**src/rtl/ctrl_decode_seq.sv**
```systemverilog
// ctrl_decode_seq: registered RV32I control decoder between fetch and execute.
// Instruction in over valid/ready, one registered control bundle out over
// valid/ready; stalls further decode while an issued load/store awaits mem_ack.
// Ports: clk, nrst (sync active-low), flush, inst_valid/inst_ready/instruction,
//   ctrl_valid/ctrl_ready, mem_ack, alu_op, branch_type, control flags,
//   illegal, mem_timeout.
// Optional: define CTRL_MEM_TIMEOUT_EN to abandon MEM_WAIT after MEM_TIMEOUT
//   cycles without mem_ack and raise sticky mem_timeout.

module ctrl_decode_seq #(
    parameter int XLEN        = 32,
    parameter int ALU_OP_W    = 4,
    parameter int BR_W        = 3,
    parameter int MEM_TIMEOUT = 15
) (
    input  logic                clk,
    input  logic                nrst,
    input  logic                flush,
    input  logic                inst_valid,
    output logic                inst_ready,
    input  logic [XLEN-1:0]     instruction,
    output logic                ctrl_valid,
    input  logic                ctrl_ready,
    input  logic                mem_ack,
    output logic [ALU_OP_W-1:0] alu_op,
    output logic [BR_W-1:0]     branch_type,
    output logic                reg_write_en,
    output logic                alu_mux_en,
    output logic                mem_to_reg,
    output logic                read_mem,
    output logic                write_mem,
    output logic                store_byte,
    output logic                load_byte,
    output logic                pc_absolute_jump_vec,
    output logic                read_next_pc,
    output logic                illegal,
    output logic                mem_timeout
);

    if (XLEN != 32) begin : g_bad_xlen
        $error("ctrl_decode_seq: XLEN must be 32");
    end
    if (MEM_TIMEOUT < 1) begin : g_bad_tmo
        $error("ctrl_decode_seq: MEM_TIMEOUT must be >= 1");
    end

    localparam logic [ALU_OP_W-1:0] ALU_ADD  = ALU_OP_W'(0);
    localparam logic [ALU_OP_W-1:0] ALU_SUB  = ALU_OP_W'(1);
    localparam logic [ALU_OP_W-1:0] ALU_SLL  = ALU_OP_W'(2);
    localparam logic [ALU_OP_W-1:0] ALU_SRL  = ALU_OP_W'(3);
    localparam logic [ALU_OP_W-1:0] ALU_SRA  = ALU_OP_W'(4);
    localparam logic [ALU_OP_W-1:0] ALU_AND  = ALU_OP_W'(5);
    localparam logic [ALU_OP_W-1:0] ALU_OR   = ALU_OP_W'(6);
    localparam logic [ALU_OP_W-1:0] ALU_XOR  = ALU_OP_W'(7);
    localparam logic [ALU_OP_W-1:0] ALU_IMM  = ALU_OP_W'(8);
    localparam logic [ALU_OP_W-1:0] ALU_SLT  = ALU_OP_W'(9);
    localparam logic [ALU_OP_W-1:0] ALU_SLTU = ALU_OP_W'(10);

    localparam logic [6:0] OP_REG    = 7'b0110011;
    localparam logic [6:0] OP_IMM    = 7'b0010011;
    localparam logic [6:0] OP_LOAD   = 7'b0000011;
    localparam logic [6:0] OP_STORE  = 7'b0100011;
    localparam logic [6:0] OP_LUI    = 7'b0110111;
    localparam logic [6:0] OP_BRANCH = 7'b1100011;
    localparam logic [6:0] OP_JAL    = 7'b1101111;
    localparam logic [6:0] OP_JALR   = 7'b1100111;

    typedef struct packed {
        logic [ALU_OP_W-1:0] alu_op;
        logic [BR_W-1:0]     branch_type;
        logic                reg_write_en;
        logic                alu_mux_en;
        logic                mem_to_reg;
        logic                read_mem;
        logic                write_mem;
        logic                store_byte;
        logic                load_byte;
        logic                pc_absolute_jump_vec;
        logic                read_next_pc;
        logic                illegal;
    } ctrl_t;

    typedef enum logic [1:0] {IDLE, HOLD, MEM_WAIT} state_t;

    state_t state, state_nx;
    ctrl_t  bundle, dec;
    logic   dec_ok, accept, to_hit;

    wire [6:0] opcode = instruction[6:0];
    wire [2:0] f3     = instruction[14:12];
    wire [6:0] f7     = instruction[31:25];
    wire       f7_zero = (f7 == 7'b0000000);
    wire       f7_alt  = (f7 == 7'b0100000);

    logic unused_bits;
    assign unused_bits = ^{instruction[24:15], instruction[11:7]};

    // Shared funct3 -> ALU mapping for OP and OP-IMM; alt selects SUB/SRA.
    function automatic logic [ALU_OP_W-1:0] alu_of(input logic [2:0] f,
                                                   input logic alt);
        case (f)
            3'b000:  return alt ? ALU_SUB : ALU_ADD;
            3'b001:  return ALU_SLL;
            3'b010:  return ALU_SLT;
            3'b011:  return ALU_SLTU;
            3'b100:  return ALU_XOR;
            3'b101:  return alt ? ALU_SRA : ALU_SRL;
            3'b110:  return ALU_OR;
            default: return ALU_AND;
        endcase
    endfunction

    always_comb begin
        dec    = '0;
        dec_ok = 1'b1;
        unique case (1'b1)
            opcode == OP_REG: begin
                dec.reg_write_en = 1'b1;
                dec.alu_op       = alu_of(f3, f7_alt);
                dec_ok = f7_zero |
                         (f7_alt & ((f3 == 3'b000) | (f3 == 3'b101)));
            end
            opcode == OP_IMM: begin
                // Only shifts constrain funct7; it is immediate data otherwise.
                dec.reg_write_en = 1'b1;
                dec.alu_mux_en   = 1'b1;
                dec.alu_op       = alu_of(f3, (f3 == 3'b101) & f7_alt);
                if (f3 == 3'b001)
                    dec_ok = f7_zero;
                else if (f3 == 3'b101)
                    dec_ok = f7_zero | f7_alt;
            end
            opcode == OP_LOAD: begin
                dec.reg_write_en = 1'b1;
                dec.alu_mux_en   = 1'b1;
                dec.mem_to_reg   = 1'b1;
                dec.read_mem     = 1'b1;
                dec.load_byte    = (f3 == 3'b000);
                dec_ok = (f3 == 3'b000) | (f3 == 3'b010);
            end
            opcode == OP_STORE: begin
                dec.alu_mux_en = 1'b1;
                dec.write_mem  = 1'b1;
                dec.store_byte = (f3 == 3'b000);
                dec_ok = (f3 == 3'b000) | (f3 == 3'b010);
            end
            opcode == OP_LUI: begin
                dec.reg_write_en = 1'b1;
                dec.alu_mux_en   = 1'b1;
                dec.alu_op       = ALU_IMM;
            end
            opcode == OP_BRANCH: begin
                dec.alu_op = ALU_SUB;
                case (f3)
                    3'b000:  dec.branch_type = BR_W'(1);
                    3'b001:  dec.branch_type = BR_W'(2);
                    3'b100:  dec.branch_type = BR_W'(3);
                    3'b101:  dec.branch_type = BR_W'(4);
                    3'b110:  dec.branch_type = BR_W'(5);
                    3'b111:  dec.branch_type = BR_W'(6);
                    default: dec_ok = 1'b0;
                endcase
            end
            opcode == OP_JAL: begin
                dec.branch_type  = BR_W'(7);
                dec.reg_write_en = 1'b1;
                dec.read_next_pc = 1'b1;
            end
            opcode == OP_JALR: begin
                dec.branch_type          = BR_W'(7);
                dec.reg_write_en         = 1'b1;
                dec.read_next_pc         = 1'b1;
                dec.pc_absolute_jump_vec = 1'b1;
                dec_ok = (f3 == 3'b000);
            end
            default: dec_ok = 1'b0;
        endcase
        if (!dec_ok) begin
            dec         = '0;
            dec.illegal = 1'b1;
        end
    end

    wire bundle_mem = bundle.read_mem | bundle.write_mem;

    always_comb begin
        inst_ready = 1'b0;
        state_nx   = state;
        if (nrst && !flush) begin
            case (state)
                IDLE:     inst_ready = 1'b1;
                HOLD:     inst_ready = ctrl_ready & ~bundle_mem;
                MEM_WAIT: inst_ready = mem_ack;
                default:  inst_ready = 1'b0;
            endcase
        end
        accept = inst_valid & inst_ready;
        case (state)
            IDLE:
                if (accept) state_nx = HOLD;
            HOLD:
                if (ctrl_ready) begin
                    if (bundle_mem)  state_nx = MEM_WAIT;
                    else if (accept) state_nx = HOLD;
                    else             state_nx = IDLE;
                end
            MEM_WAIT:
                if (mem_ack)     state_nx = accept ? HOLD : IDLE;
                else if (to_hit) state_nx = IDLE;
            default: state_nx = IDLE;
        endcase
        if (flush) state_nx = IDLE;
    end

    always_ff @(posedge clk) begin
        if (!nrst) begin
            state  <= IDLE;
            bundle <= '0;
        end else begin
            state <= state_nx;
            // Idle carries no bundle, so a flush discards it too.
            if (state_nx == IDLE) bundle <= '0;
            else if (accept)      bundle <= dec;
        end
    end

`ifdef CTRL_MEM_TIMEOUT_EN
    localparam int CNT_W = $clog2(MEM_TIMEOUT + 1);

    logic [CNT_W-1:0] to_cnt;
    logic             to_flag;

    assign to_hit = (state == MEM_WAIT) && !mem_ack &&
                    (to_cnt == CNT_W'(MEM_TIMEOUT - 1));

    // Held at zero outside MEM_WAIT, so every entry starts from zero.
    always_ff @(posedge clk) begin
        if (!nrst) begin
            to_cnt  <= '0;
            to_flag <= 1'b0;
        end else begin
            if (state != MEM_WAIT) to_cnt <= '0;
            else if (!mem_ack)     to_cnt <= to_cnt + CNT_W'(1);
            if (to_hit && !flush)  to_flag <= 1'b1;
        end
    end

    assign mem_timeout = to_flag;
`else
    assign to_hit      = 1'b0;
    assign mem_timeout = 1'b0;
`endif

    assign ctrl_valid           = (state == HOLD);
    assign alu_op               = bundle.alu_op;
    assign branch_type          = bundle.branch_type;
    assign reg_write_en         = bundle.reg_write_en;
    assign alu_mux_en           = bundle.alu_mux_en;
    assign mem_to_reg           = bundle.mem_to_reg;
    assign read_mem             = bundle.read_mem;
    assign write_mem            = bundle.write_mem;
    assign store_byte           = bundle.store_byte;
    assign load_byte            = bundle.load_byte;
    assign pc_absolute_jump_vec = bundle.pc_absolute_jump_vec;
    assign read_next_pc         = bundle.read_next_pc;
    assign illegal              = bundle.illegal;

endmodule

```
**config.mk**
```make
export PLATFORM = ihp-sg13g2
export DESIGN_NAME = ctrl_decode_seq
export DESIGN_NICKNAME = d
export VERILOG_FILES = /design/src/rtl/ctrl_decode_seq.sv
export SDC_FILE = /design/constraint.sdc
export NUM_CORES = 1
export LEC_CHECK = 0
export BUFFER_PORTS_ARGS = -buffer_cell sg13g2_buf_2
export CORE_UTILIZATION = 54
export CTS_BUF_LIST = sg13g2_buf_16
export DETAILED_ROUTE_END_ITERATION = 16
export PLACE_DENSITY = 0.95
export SYNTH_ARGS = -nofsm -noshare
export SYNTH_HDL_FRONTEND = slang
export SYNTH_SLANG_ARGS = --single-unit
```
**constraint.sdc**
```tcl
create_clock -name clk -period 2.2 [get_ports clk]
set_clock_uncertainty 0.15 [all_clocks]
set_input_delay 0.11 -clock clk [delete_from_list [all_inputs] [get_ports clk]]
set_output_delay 0.11 -clock clk [all_outputs]
set_load 0.1 [all_outputs]
```
# Word-level counts from Yosys, hierarchy flattened
# Index checks and enable logic that the tools add are counted.
classes:
  magnitude_cmp: 0
  n_div: 0
  reduce_logical: 13
  n_shift: 0
  mux: 30
  n_bitwise: 11
  n_addsub: 0
  mul: 0
  eq_ne: 18
ops:
  columns: ["op", "n"]
  rows:
  - ["4-bit one-hot mux with 7 select lines", 2]
  - ["7-bit by 6-bit equality test with 1-bit output, second input constant", 4]
  - ["7-bit equality test, second input constant", 3]
  - ["3-bit one-hot mux with 6 select lines", 1]
  - ["17-bit 2-to-1 mux", 1]
  - ["4-bit one-hot mux with 4 select lines", 1]
  - ["2-bit 2-to-1 mux", 7]
  - ["3-bit equality test, second input constant", 4]
  - ["1-bit 2-to-1 mux", 12]
  - ["6-bit OR reduction", 2]
  - ["2-bit OR reduction", 4]
  - ["7-bit by 2-bit equality test with 1-bit output, second input constant", 1]
  - ["7-bit by 5-bit equality test with 1-bit output, second input constant", 1]
  - ["7-bit logical NOT", 1]
  - ["3-bit by 2-bit equality test with 1-bit output, second input constant", 2]
  - ["3-bit 2-to-1 mux", 2]
  - ["1-bit one-hot mux with 6 select lines", 1]
  - ["2-bit one-hot mux with 3 select lines", 1]
  - ["3-bit one-hot mux with 2 select lines", 1]
  - ["1-bit bitwise OR", 5]
  - ["1-bit AND", 4]
  - ["2-bit logical NOT", 2]
  - ["4-bit OR reduction", 1]
  - ["3-bit by 1-bit equality test with 1-bit output, second input constant", 1]
  - ["7 further kinds", 8]
word_totals:
  word_cells: 85
  output_inout_bits: 20
  mem_bits_rw: 0
  mem_count: 0
  in_bits: 38
  latchBits: 0
  ff_bits: 19
  romBits: 0

# Logic depth before layout (Yosys ltp)
# Gate-level depths: netlist of the first run.
depth:
  word_depth: 13
  mapped_depth: 7

# Worst setup path after synthesis of the first run
# OpenSTA, ideal clock, no wires.
synth_path:
  path_type: "register to register"
  from: "register state[0]"
  to: "register bundle (netlist bit branch_type[0])"
  t_required_ns: 1.920
  setup_slack_ns: 0.407
  t_arrival_ns: 1.513
  path_stages_with_launch: 8
  n_path_buf: 1
  path_cell_list: "dfrbpq_1 nor2b_1 nand3b_1 a21o_1 buf_1 inv_1 nor2_2 nor3_1"
synth_between:
  elab_chain_len: 11
synth_rtl:
  columns: ["item", "line_no", "rtl"]
  rows:
  - ["start, declared", "85", "state_t state, state_nx;"]
  - ["start signal, assigned", "220", "state <= state_nx;"]
  - ["2-bit by 1-bit equality test with 1-bit output *", null, null]
  - ["net ctrl_valid", "22", "output logic ctrl_valid,"]
  - ["1-bit one-hot mux with 3 select lines", "190", "case (state)"]
  - ["1-bit 2-to-1 mux", "189", "if (nrst && !flush) begin"]
  - ["1-bit AND", "197", "accept = inst_valid & inst_ready;"]
  - ["1-bit 2-to-1 mux", "204, 208", null]
  - ["2-bit 2-to-1 mux", "203", "if (bundle_mem) state_nx = MEM_WAIT;"]
  - ["2-bit 2-to-1 mux", "202", "if (ctrl_ready) begin"]
  - ["2-bit one-hot mux with 3 select lines", "198", "case (state)"]
  - ["2-bit 2-to-1 mux", "212", "if (flush) state_nx = IDLE;"]
  - ["2-bit logical NOT", "222", "if (state_nx == IDLE) bundle <= '0;"]
  - ["2-bit OR reduction (no source line)", null, null]
  - ["end signal, assigned", "218", "bundle <= '0;"]
  - ["end signal, assigned", "222", null]
  - ["end signal, assigned", "223", "else if (accept) bundle <= dec;"]
  - ["end, declared", "86", "ctrl_t bundle, dec;"]
# Mark *: on every way through the listed nets, which the timed path passes. The rest lies on a longest branch.
# A chain may end at the register's enable or synchronous reset.

==> reports/qor.csv, run 1 <==
metric,value,unit
Pleak,76.6,nW
YS warnings,1,
total CTS buffers,5,
clock network fraction of total power,45.2,%
main combinational cell family by area after synthesis,simple AND/OR/NAND/NOR gates,
boundary pin count,58,
dpl ws,751,ps
postcts setup bufs,0,
Net Switching,0.168,mW
tapcell count,0,
Hold WS,76.5,ps
Metal4 WL,157,um
Metal2 WL,2.70,mm
later-pin clock latency in the skew report,130,ps
crit start category,flip-flop,
Root Driver,buf_16,
Final Setup Violations,0,
Worst EP arrival,1270,ps
dpl hpwl,3.89,mm
Site Rows,16,
most frequent cell on the critical path,a21oi_1,
CP required,2050,ps
FMAX,703,MHz
initial drt markers,70,
worst hold-check path type,in -> reg,
mux cell area share after synthesis,0.782,%
slowest CP cell,a21oi_1,
min setup slack post-route,778,ps
ys flop type,dfrbpq_1,
"Max FO, Critical Path",8,
vias in the first global route,1321,
fin crit share,64.6,%
Post-CTS Hold Fix Bufs,0,
CP max stage delay,200,ps
final hold viol count,0,
Final ANT Viol Nets,0,
P&R area growth vs syn,27.9,%
xor and xnor area share after synthesis,0.626,%
min cycle time layout,1420,ps
H-tree Lvls,2,
max-cap violations,0,
most frequent cells in the layout,"buf_2 (41), dfrbpq_1 (18), tiehi (18)",
Final GP Congestion,0.475,
Die W,101,um
post-route cell area,2960,um^2
cell count after synthesis,161,
Seq cells post-synth,18,
power density cells,330,nW/um^2
Seq pwr share,45.9,%
gr usage total,7.28,%
status,"complete, no violations",
combinational power share,8.9,%
WL per Instance,21.6,um
fin. max-slew vios,0,
via count,1289,
"commonest non-fill, non-tap cell in the layout",buf_2,
initial antenna violation count,0,
Sw Share,17.2,%
Die ar.,10100,um^2
post-CTS sizing,0,
DRT Wirelength,4.83,mm
path type of the worst setup path,reg -> reg,
first-pass GRT wire length,7.86,mm
Final nets,262,
Post-DP Area,2730,um^2
CTS max path bufs,2,
n_diodes,0,
Slew @ Worst Pin,340,ps
"Cell Chain, Critical Path",nor2_1 > a21oi_1 > nor2_2 > buf_1 > nand3_1 > a21oi_1,
initial core utilization,59.2,%
max reg flops,4,
core footprint,3920,um^2
DR vias/cell,5.75,
fin util,75.6,%
simple-gate share of the synthesized area,34.4,%
sequential share of the synthesized area,38.0,%
synthesized cell area,2320,um^2
area fraction in compound gates after synthesis,17.0,%
largest net degree at the start of global routing,9,
Cell variety after synth,35,
Multi-input gate area,1220,um^2
number of port buffers,41,
Die H,101,um
Syn Area/Cell,14.4,um^2
Clock Sinks,18,
share of cells above drive strength 1,25.0,%
unrepaired setup endpoints after global routing,false,
CTS tree,done,
max-fanout violation count,0,
total gr overflow,0,
drt first pass iters,4,
VDD IR-drop max,2970,uV
TNS Setup,0,ps
Setup crit end kind,flip-flop,
relative slew slack,86.4,%
# DRC,0,
fillers,181,
"Reg clk slew, reported paths",20,ps
Internal,0.811,mW
Metal3 wire len,1.98,mm
FF+latch area,882,um^2
[cell usage after synthesis (2+ instances only)]
master,instances,share of area [%]
nand2_1,12,3.8
nor4_2,2,1.9
and2_1,4,1.6
buf_8,2,2.0
nor2_2,2,0.94
a221oi_1,5,3.1
a22oi_1,2,0.94
nor2_1,13,4.1
inv_1,11,2.6
nand2b_1,4,1.6
o21ai_1,14,5.5
nand3b_1,2,1.1
nand4_1,5,2.3
or3_1,3,1.6
or2_1,4,1.6
a21oi_1,9,3.5
dfrbpq_1,18,38
or4_1,3,1.9
nor3_1,9,3.5
and3_1,3,1.6
a21o_1,6,3.3
nand2b_2,2,1.3
buf_1,4,1.3
nor2b_1,5,2.0
nand3_1,7,2.7
[worst paths after layout]
kind / slack (ps) / from / cells after the start / to
worst max-delay path: 780 / mem_to_reg$_SDFFE_PP0P_ / 6 / load_byte$_SDFFE_PP0P_
worst min-delay path: 80 / instruction[5] / 3 / write_mem$_SDFFE_PP0P_
worst max register to register: 780 / mem_to_reg$_SDFFE_PP0P_ / 6 / load_byte$_SDFFE_PP0P_
worst min register to register: 140 / pc_absolute_jump_vec$_SDFFE_PP0P_ / 2 / pc_absolute_jump_vec$_SDFFE_PP0P_
[critical path: cells and delay by family (launching register included)]
| kind | cells | cell delay (ps) |
|---|---|---|
| buffers and inverters | 1 | 200 |
| AND/OR/NAND/NOR | 3 | 430 |
| AO/OA/AOI/OAI | 2 | 310 |
| flip-flops | 1 | 190 |
[cell type report]
type                       instances  area share (%)
clock buffer                       5            7.65
clock inverter                     2           0.367
inverter                          12            2.26
multi-input combinational        121            41.3
sequential                        18            29.7
tie                               19            4.65
timing repair buffer              47            14.0
[power groups by stage]
stage	clock [mW]	combinational (mW)	sequential, mW
after detailed placement	0	0.0849	0.452
after floorplan	0	0.0563	0.459
after global placement	0	0.0835	0.452
final	0.443	0.0872	0.449
after CTS	0.447	0.0858	0.449
after global routing	0.461	0.0956	0.449
[stage by stage]
stage,cells,total power [mW]
6_report,224,0.979
5_1_grt,224,1.01
4_1_cts,224,0.981
3_5_place_dp,217,0.537
3_3_place_gp,217,0.535
2_1_floorplan,178,0.516
[layer usage]
metal | GRT usage [%] | vias up | share of wire (%)
Metal1 | - | 683 | -
Metal2 | 20.1 | 574 | 56
Metal3 | 10.1 | 32 | 41
Metal4 | 0.198 | 0 | 3.2
Metal5 | 0 | - | 0
[kinds of logic (layout without fill, tap and decap cells)]
group | Yosys count | in the layout
AOI/OAI and AO/OA | 37 | 37
DFF | 18 | 18
and+or+nand+nor | 82 | 82
other | 2 | 19
muxes | 1 | 1
xor gates and xnor gates | 1 | 1
buffers and inverters | 20 | 66
No activity file was read; power rests on OpenSTA's default activity.
==> run 2: changes to the inputs <==
Settings changed: ABC_AREA set to 1, CORE_UTILIZATION 54 to 44, PLACE_DENSITY 0.95 to 0.89.
Clock period 2.2 ns to 1.3 ns, I/O delays scaled along.
==> run 2 against run 1 <==
  * Largest power group unchanged
  * Wire length decreased by 4.4%
  * Total power increased by 70%
  * Global-route usage fell by 1.4 points
  * Non-clock buffer count grew 13
  * Sequential power is 69% higher
  * Critical path type unchanged
  * First-iteration DRC count rose by 29%
==> reports/qor.csv, run 2 <==
metric,value,unit,change
min cycle time layout,1260,ps,-164 ps
share of cells above drive strength 1,34.7,%,+9.7 points
Die H,105,um,+4.8%
Cell variety after synth,29,,-17%
P&R area growth vs syn,40.5,%,
main area contributors after synthesis,"dfrbpq_1 (40%), nand2_1 (7.0%), nor2_1 (6.0%)",,
max reg flops,4,,unchanged
Metal2 WL,2.49,mm,-7.8%
gr usage total,5.87,%,-1.4 points
initial antenna violation count,0,,unchanged
number of port buffers,41,,unchanged
YS warnings,1,,unchanged
tapcell count,0,,unchanged
Metal4 WL,54,um,-66%
DR vias/cell,4.96,,-14%
Pwr Total,1.66,mW,+70%
fin crit share,96.7,%,+32 points
"Cell Chain, Critical Path",nor2_2 > nand2_2 > o21ai_1 > and2_2 > nand2_2 > buf_1 > nor4_2 > nand2_1 > a21oi_2,,
Worst EP arrival,1120,ps,-150 ps
# DRC,0,,unchanged
largest net degree at the start of global routing,9,,unchanged
VDD IR-drop max,5880,uV,+98%
"Reg clk slew, reported paths",20,ps,about the same
Final ANT Viol Nets,0,,unchanged
Clock Sinks,18,,unchanged
ys flop type,dfrbpq_1,,
initial core utilization,45.7,%,-13 points
n_diodes,0,,unchanged
Crit path max-delay family,simple AND/OR/NAND/NOR gates,,
Final Setup Violations,0,,unchanged
Metal3 wire len,2.08,mm,+5.2%
CP Launch Point,write_mem$_SDFFE_PP0P_,,
Root Driver,buf_16,,
Setup crit end kind,flip-flop,,
initial drt markers,90,,+29%
unrepaired setup endpoints after global routing,true,,
CP max stage delay,180,ps,-20 ps
via count,1216,,-5.7%
fin. max-slew vios,0,,unchanged
total CTS buffers,5,,unchanged
Final nets,283,,+8.0%
vias in the first global route,1207,,-8.6%
Syn Area/Cell,13.1,um^2,-8.8%
cells on worst reg2reg path,9,,+3
Seq cells post-synth,18,,unchanged
Site Rows,18,,+2
Final GP Congestion,0.511,,+7.7%
internal reg-to-reg setup slack,40,ps,-740 ps
highest metal used,Metal4,,
later-pin clock latency in the skew report,130,ps,about the same
top-area cell type share of the netlist area,40.4,%,+2.4 points
relative slew slack,91.2,%,+4.7 points
H-tree Lvls,2,,unchanged
crit start category,flip-flop,,
reg2reg end,write_mem$_SDFFE_PP0P_,,
worst hold-check path type,in -> reg,,
status,"complete, no violations",,
final hold viol count,0,,unchanged
most frequent cell on the critical path,nand2_2,,
dpl hpwl,3.70,mm,-4.9%
Slew @ Worst Pin,221,ps,-119 ps
R2R Path Start,write_mem$_SDFFE_PP0P_,,
Hold WS,24.2,ps,-52.3 ps
CTS max path bufs,2,,unchanged
slowest CP cell,dfrbpq_2,,
"commonest non-fill, non-tap cell in the layout",buf_2,,
Synth area leader,dfrbpq_1,,
first-pass GRT wire length,7.05,mm,-10%
"Max FO, Critical Path",5,,-3
FMAX,795,MHz,+13%
dpl ws,-47.3,ps,-798 ps
most frequent cells in the layout,"buf_2 (43), inv_1 (22), nand2_1 (21)",,
Die W,105,um,+4.8%
max-fanout violation count,0,,unchanged
dpl cells,228,,+5.1%
drt first pass iters,4,,unchanged
max-cap violations,0,,unchanged
Synth top cells by count,"inv_1 (21), nand2_1 (21), dfrbpq_1 (18), nor2_1 (18), a21oi_1 (13)",,
power density cells,543,nW/um^2,+64%
WP buf/inv,1,,unchanged
DRT Wirelength,4.62,mm,-4.4%
fin util,64.3,%,-11 points
CTS tree,done,,
synthesized cell area,2180,um^2,-5.9%
WL per Instance,18.9,um,-13%
Die ar.,11100,um^2,+9.9%
sequential share of the synthesized area,40.4,%,+2.4 points
boundary pin count,58,,unchanged
total gr overflow,0,,unchanged
CP required,1160,ps,-890 ps
cell count after synthesis,166,,+3.1%
core footprint,4770,um^2,+22%
fin cells,245,,+9.4%
path type of the worst setup path,reg -> reg,,
critical path endpoint,write_mem$_SDFFE_PP0P_,,
min setup slack post-route,42.3,ps,-736 ps
Pleak,126,nW,+64%
Crit path depth,9,,+3
==> run 2: cell count changes in the layout (fill, tap and decap cells not counted), sizes merged, moves of 5 or more <==
cell and delta:
a221oi -5, inv +14, nor2 +13, buf +11, a21oi +7, a21o -5
nand2 +14
==> run 2: how the worst min path moves through the flow <==
stage / end / startpoint / depth (start not counted) / slack [ps]
2_1_floorplan: state[1]$_SDFF_PN0_ / nrst / 2 / 20
3_3_place_gp: state[1]$_SDFF_PN0_ / nrst / 3 / 110
3_5_place_dp: state[1]$_SDFF_PN0_ / nrst / 3 / 110
4_1_cts: state[0]$_SDFF_PN0_ / inst_valid / 3 / 0.6
5_1_grt: pc_absolute_jump_vec$_SDFFE_PP0P_ / instruction[3] / 4 / 30
6_report: pc_absolute_jump_vec$_SDFFE_PP0P_ / instruction[3] / 4 / 20
==> run 2: through the flow <==
stage,setup TNS (ps),cell area [um^2]
5_1_grt,-481,3060
6_report,0,3060
3_3_place_gp,0,2690
2_1_floorplan,-3150,2310
3_5_place_dp,-329,2690
4_1_cts,0,2960
==> run 2: kinds of logic after synthesis <==
group	count (synthesis)	synth area share, %
other cells	2	0.666
buf+inv	31	10.6
flops	18	40.4
compound gates	33	15.1
simple gates	82	33.1
==> run 2: final cells by class <==
cell class | count | area [um^2]
clock buffers | 5 | 227
clock inverters | 2 | 10.9
fillers | 261 | 1700
inverters | 26 | 160
multi-input cells | 115 | 1070
flip-flops and latches | 18 | 887
tie cells | 19 | 138
repair buffers | 60 | 572
==> run 2: what timing repair did <==
action / in CTS / in global routing
pin swaps: 1 / 4
gates resized for setup: 0 / 8
hold buffers: 1 / 1
setup endpoints to repair: 8 / 15
setup buffers: 2 / 6
hold endpoints to repair: 1 / 1
==> run 2: power breakdown <==
group	total, mW	internal (mW)	switching, mW
Combinational	0.146	0.0551	0.0913
Sequential	0.759	0.757	0.00196
Clock	0.758	0.563	0.194
==> run 2: layer usage <==
| layer | global-route usage [%] | vias up |
|---|---|---|
| Metal1 | - | 684 |
| Metal2 | 14.8 | 523 |
| Metal3 | 9.31 | 9 |
| Metal4 | 0 | 0 |
| Metal5 | 0 | - |
==> run 2: worst min-delay path, delay by kind of cell <==
kind	cells	cell delay, ps
buffers and inverters	2	120
and+or+nand+nor	1	50
AOI/OAI and AO/OA	1	50
==> run 3: changes to the inputs <==
Settings changed: CORE_UTILIZATION 44 to 39, PLACE_DENSITY 0.89 to 0.81, TNS_END_PERCENT set to 30.
==> run 3 against run 2 <==
  * The flow now finishes with violations (negative setup slack)
  * First-iteration DRC count fell by 49%
  * Sequential cell count unchanged
  * Sequential share of layout area is essentially flat
  * Cell count fell by 0.41%
  * Global-route usage is 0.33 points lower
  * Combinational power about the same
  * Clock power about the same
  * Maximum frequency is 3.3% lower
  * Die area grew 8.5%
  * Utilization down 6.9 points
  * Worst setup slack worse by 43 ps
  * Largest cell class unchanged
==> reports/qor.csv, run 3 (synthesis gave the netlist of run 2 again) <==
metric,value,unit,change
P&R area growth vs syn,40.7,%,
Die H,110,um,+4.2%
via count,1202,,-1.2%
drt first pass iters,4,,unchanged
Worst EP arrival,1160,ps,+40 ps
fillers,319,,+22%
gr usage total,5.54,%,-0.33 points
max reg flops,4,,unchanged
max-cap violations,0,,unchanged
n_diodes,0,,unchanged
max-fanout violation count,0,,unchanged
Crit path max-delay family,simple AND/OR/NAND/NOR gates,,
Root Driver,buf_16,,
CP max stage delay,180,ps,about the same
Clock Sinks,18,,unchanged
fin cells,244,,-0.41%
VDD IR-drop max,25400,uV,+330%
final hold viol count,0,,unchanged
Pleak,159,nW,+26%
relative slew slack,91.1,%,about the same
FMAX,769,MHz,-3.3%
WP buf/inv,1,,unchanged
# DRC,0,,unchanged
later-pin clock latency in the skew report,130,ps,about the same
DR vias/cell,4.93,,-0.75%
failing checks,negative setup slack,,
most frequent cells in the layout,"buf_2 (42), inv_1 (23), nand2_1 (21)",,
dpl hpwl,3.73,mm,+0.80%
DRT Wirelength,4.64,mm,+0.52%
Die ar.,12100,um^2,+8.5%
Final Setup Violations,1,,+1
Pwr Total,1.67,mW,+0.14%
internal reg-to-reg setup slack,-0.5,ps,-40 ps
CTS tree,done,,
Die W,110,um,+4.2%
total gr overflow,0,,unchanged
FF+latch area,887,um^2,unchanged
slowest CP cell,dfrbpq_2,,
Final GP Congestion,0.560,,+9.6%
fin crit share,100,%,+3.3 points
core footprint,5340,um^2,+12%
unrepaired setup endpoints after global routing,true,,
worst hold-check path type,in -> reg,,
crit start category,flip-flop,,
Hold WS,9.45,ps,-14.7 ps
number of port buffers,41,,unchanged
first-pass GRT wire length,7.39,mm,+4.8%
"commonest non-fill, non-tap cell in the layout",buf_2,,
CTS max path bufs,2,,unchanged
power density cells,543,nW/um^2,about the same
largest net degree at the start of global routing,9,,unchanged
min setup slack post-route,-0.536,ps,-42.8 ps
Site Rows,19,,+1
status,"complete, but fails checks",,
min cycle time layout,1300,ps,+42.8 ps
dpl ws,-2.37,ps,+44.9 ps
initial drt markers,46,,-49%
Setup crit end kind,flip-flop,,
vias in the first global route,1269,,+5.1%
"Max FO, Critical Path",6,,+1
"Cell Chain, Critical Path",nor2_2 > nand2_2 > o21ai_1 > and2_2 > nand2_2 > buf_1 > nor4_2 > a22oi_1 > nor2_2,,
"Reg clk slew, reported paths",20,ps,about the same
path type of the worst setup path,reg -> reg,,
initial antenna violation count,0,,unchanged
dpl cells,227,,-0.44%
H-tree Lvls,2,,unchanged
boundary pin count,58,,unchanged
share of cells above drive strength 1,34.0,%,-0.68 points
WL per Instance,19.0,um,+0.93%
Multi-input gate area,1070,um^2,+0.17%
CP required,1160,ps,about the same
fin. max-slew vios,0,,unchanged
Slew @ Worst Pin,223,ps,+1.81 ps
total CTS buffers,5,,unchanged
Final nets,282,,-0.35%
Final ANT Viol Nets,0,,unchanged
initial core utilization,40.8,%,-4.9 points
tapcell count,0,,unchanged
TNS Setup,-0.536,ps,-0.536 ps
-- run 3: changes by cell type in the layout (fill, tap and decap cells not counted), sizes merged --
| cell | delta |
|---|---|
| dlygate4sd3 | -1 |
-- run 3: worst paths after layout --
check | start | cells past startpoint | end
max reg2reg | write_mem$_SDFFE_PP0P_ | 9 | store_byte$_SDFFE_PP0P_
min reg2reg | reg_write_en$_SDFFE_PP0P_ | 2 | reg_write_en$_SDFFE_PP0P_
min | flush | 4 | state[0]$_SDFF_PN0_
max | write_mem$_SDFFE_PP0P_ | 9 | store_byte$_SDFFE_PP0P_
-- run 3: routing by layer --
layer   vias up  routed length, um  track usage (%)  share of wire, %
Metal5        -                  0                0                 0
Metal4        0                 28                0              0.60
Metal3        8               2060             9.32                44
Metal2      511               2560             13.3                55
Metal1      683                  -                -                 -
-- run 3: stage by stage --
stage	util [%]	instance area, um^2
floorplan	-	2310
global placement	50.3	2690
detailed placement	50.3	2690
CTS	55.4	2960
global route	57.4	3070
finish	57.4	3070
-- run 3: worst register-to-register path, delay by kind of cell, from the launching register on --
family / cells / stage delay, ps
flip-flops: 1 / 180
buffers and inverters: 1 / 110
AND/OR/NAND/NOR: 6 / 540
AO/OA/AOI/OAI: 2 / 200
-- run 3: what timing repair did --
action,in CTS,in global routing
setup buffers,1,8
setup endpoints to repair,6,16
gates resized for setup,2,6
hold buffers,1,0
pin swaps,1,6
endpoints found under the hold margin,1,0
-- run 3: cell type report --
| class | count | area share (%) |
|---|---|---|
| clock buffer | 5 | 7.39 |
| clock inverter | 2 | 0.355 |
| inverter | 26 | 5.14 |
| multi-input combinational | 115 | 34.9 |
| sequential | 18 | 28.9 |
| tie | 19 | 4.49 |
| timing repair buffer | 59 | 18.7 |
-- run 3: report_power, final --
part / switching, mW / internal (mW) / total [mW]
combinational: 0.0919 / 0.0563 / 0.148
clock: 0.195 / 0.564 / 0.759
sequential: 0.00154 / 0.757 / 0.759
total: 0.288 / 1.38 / 1.67
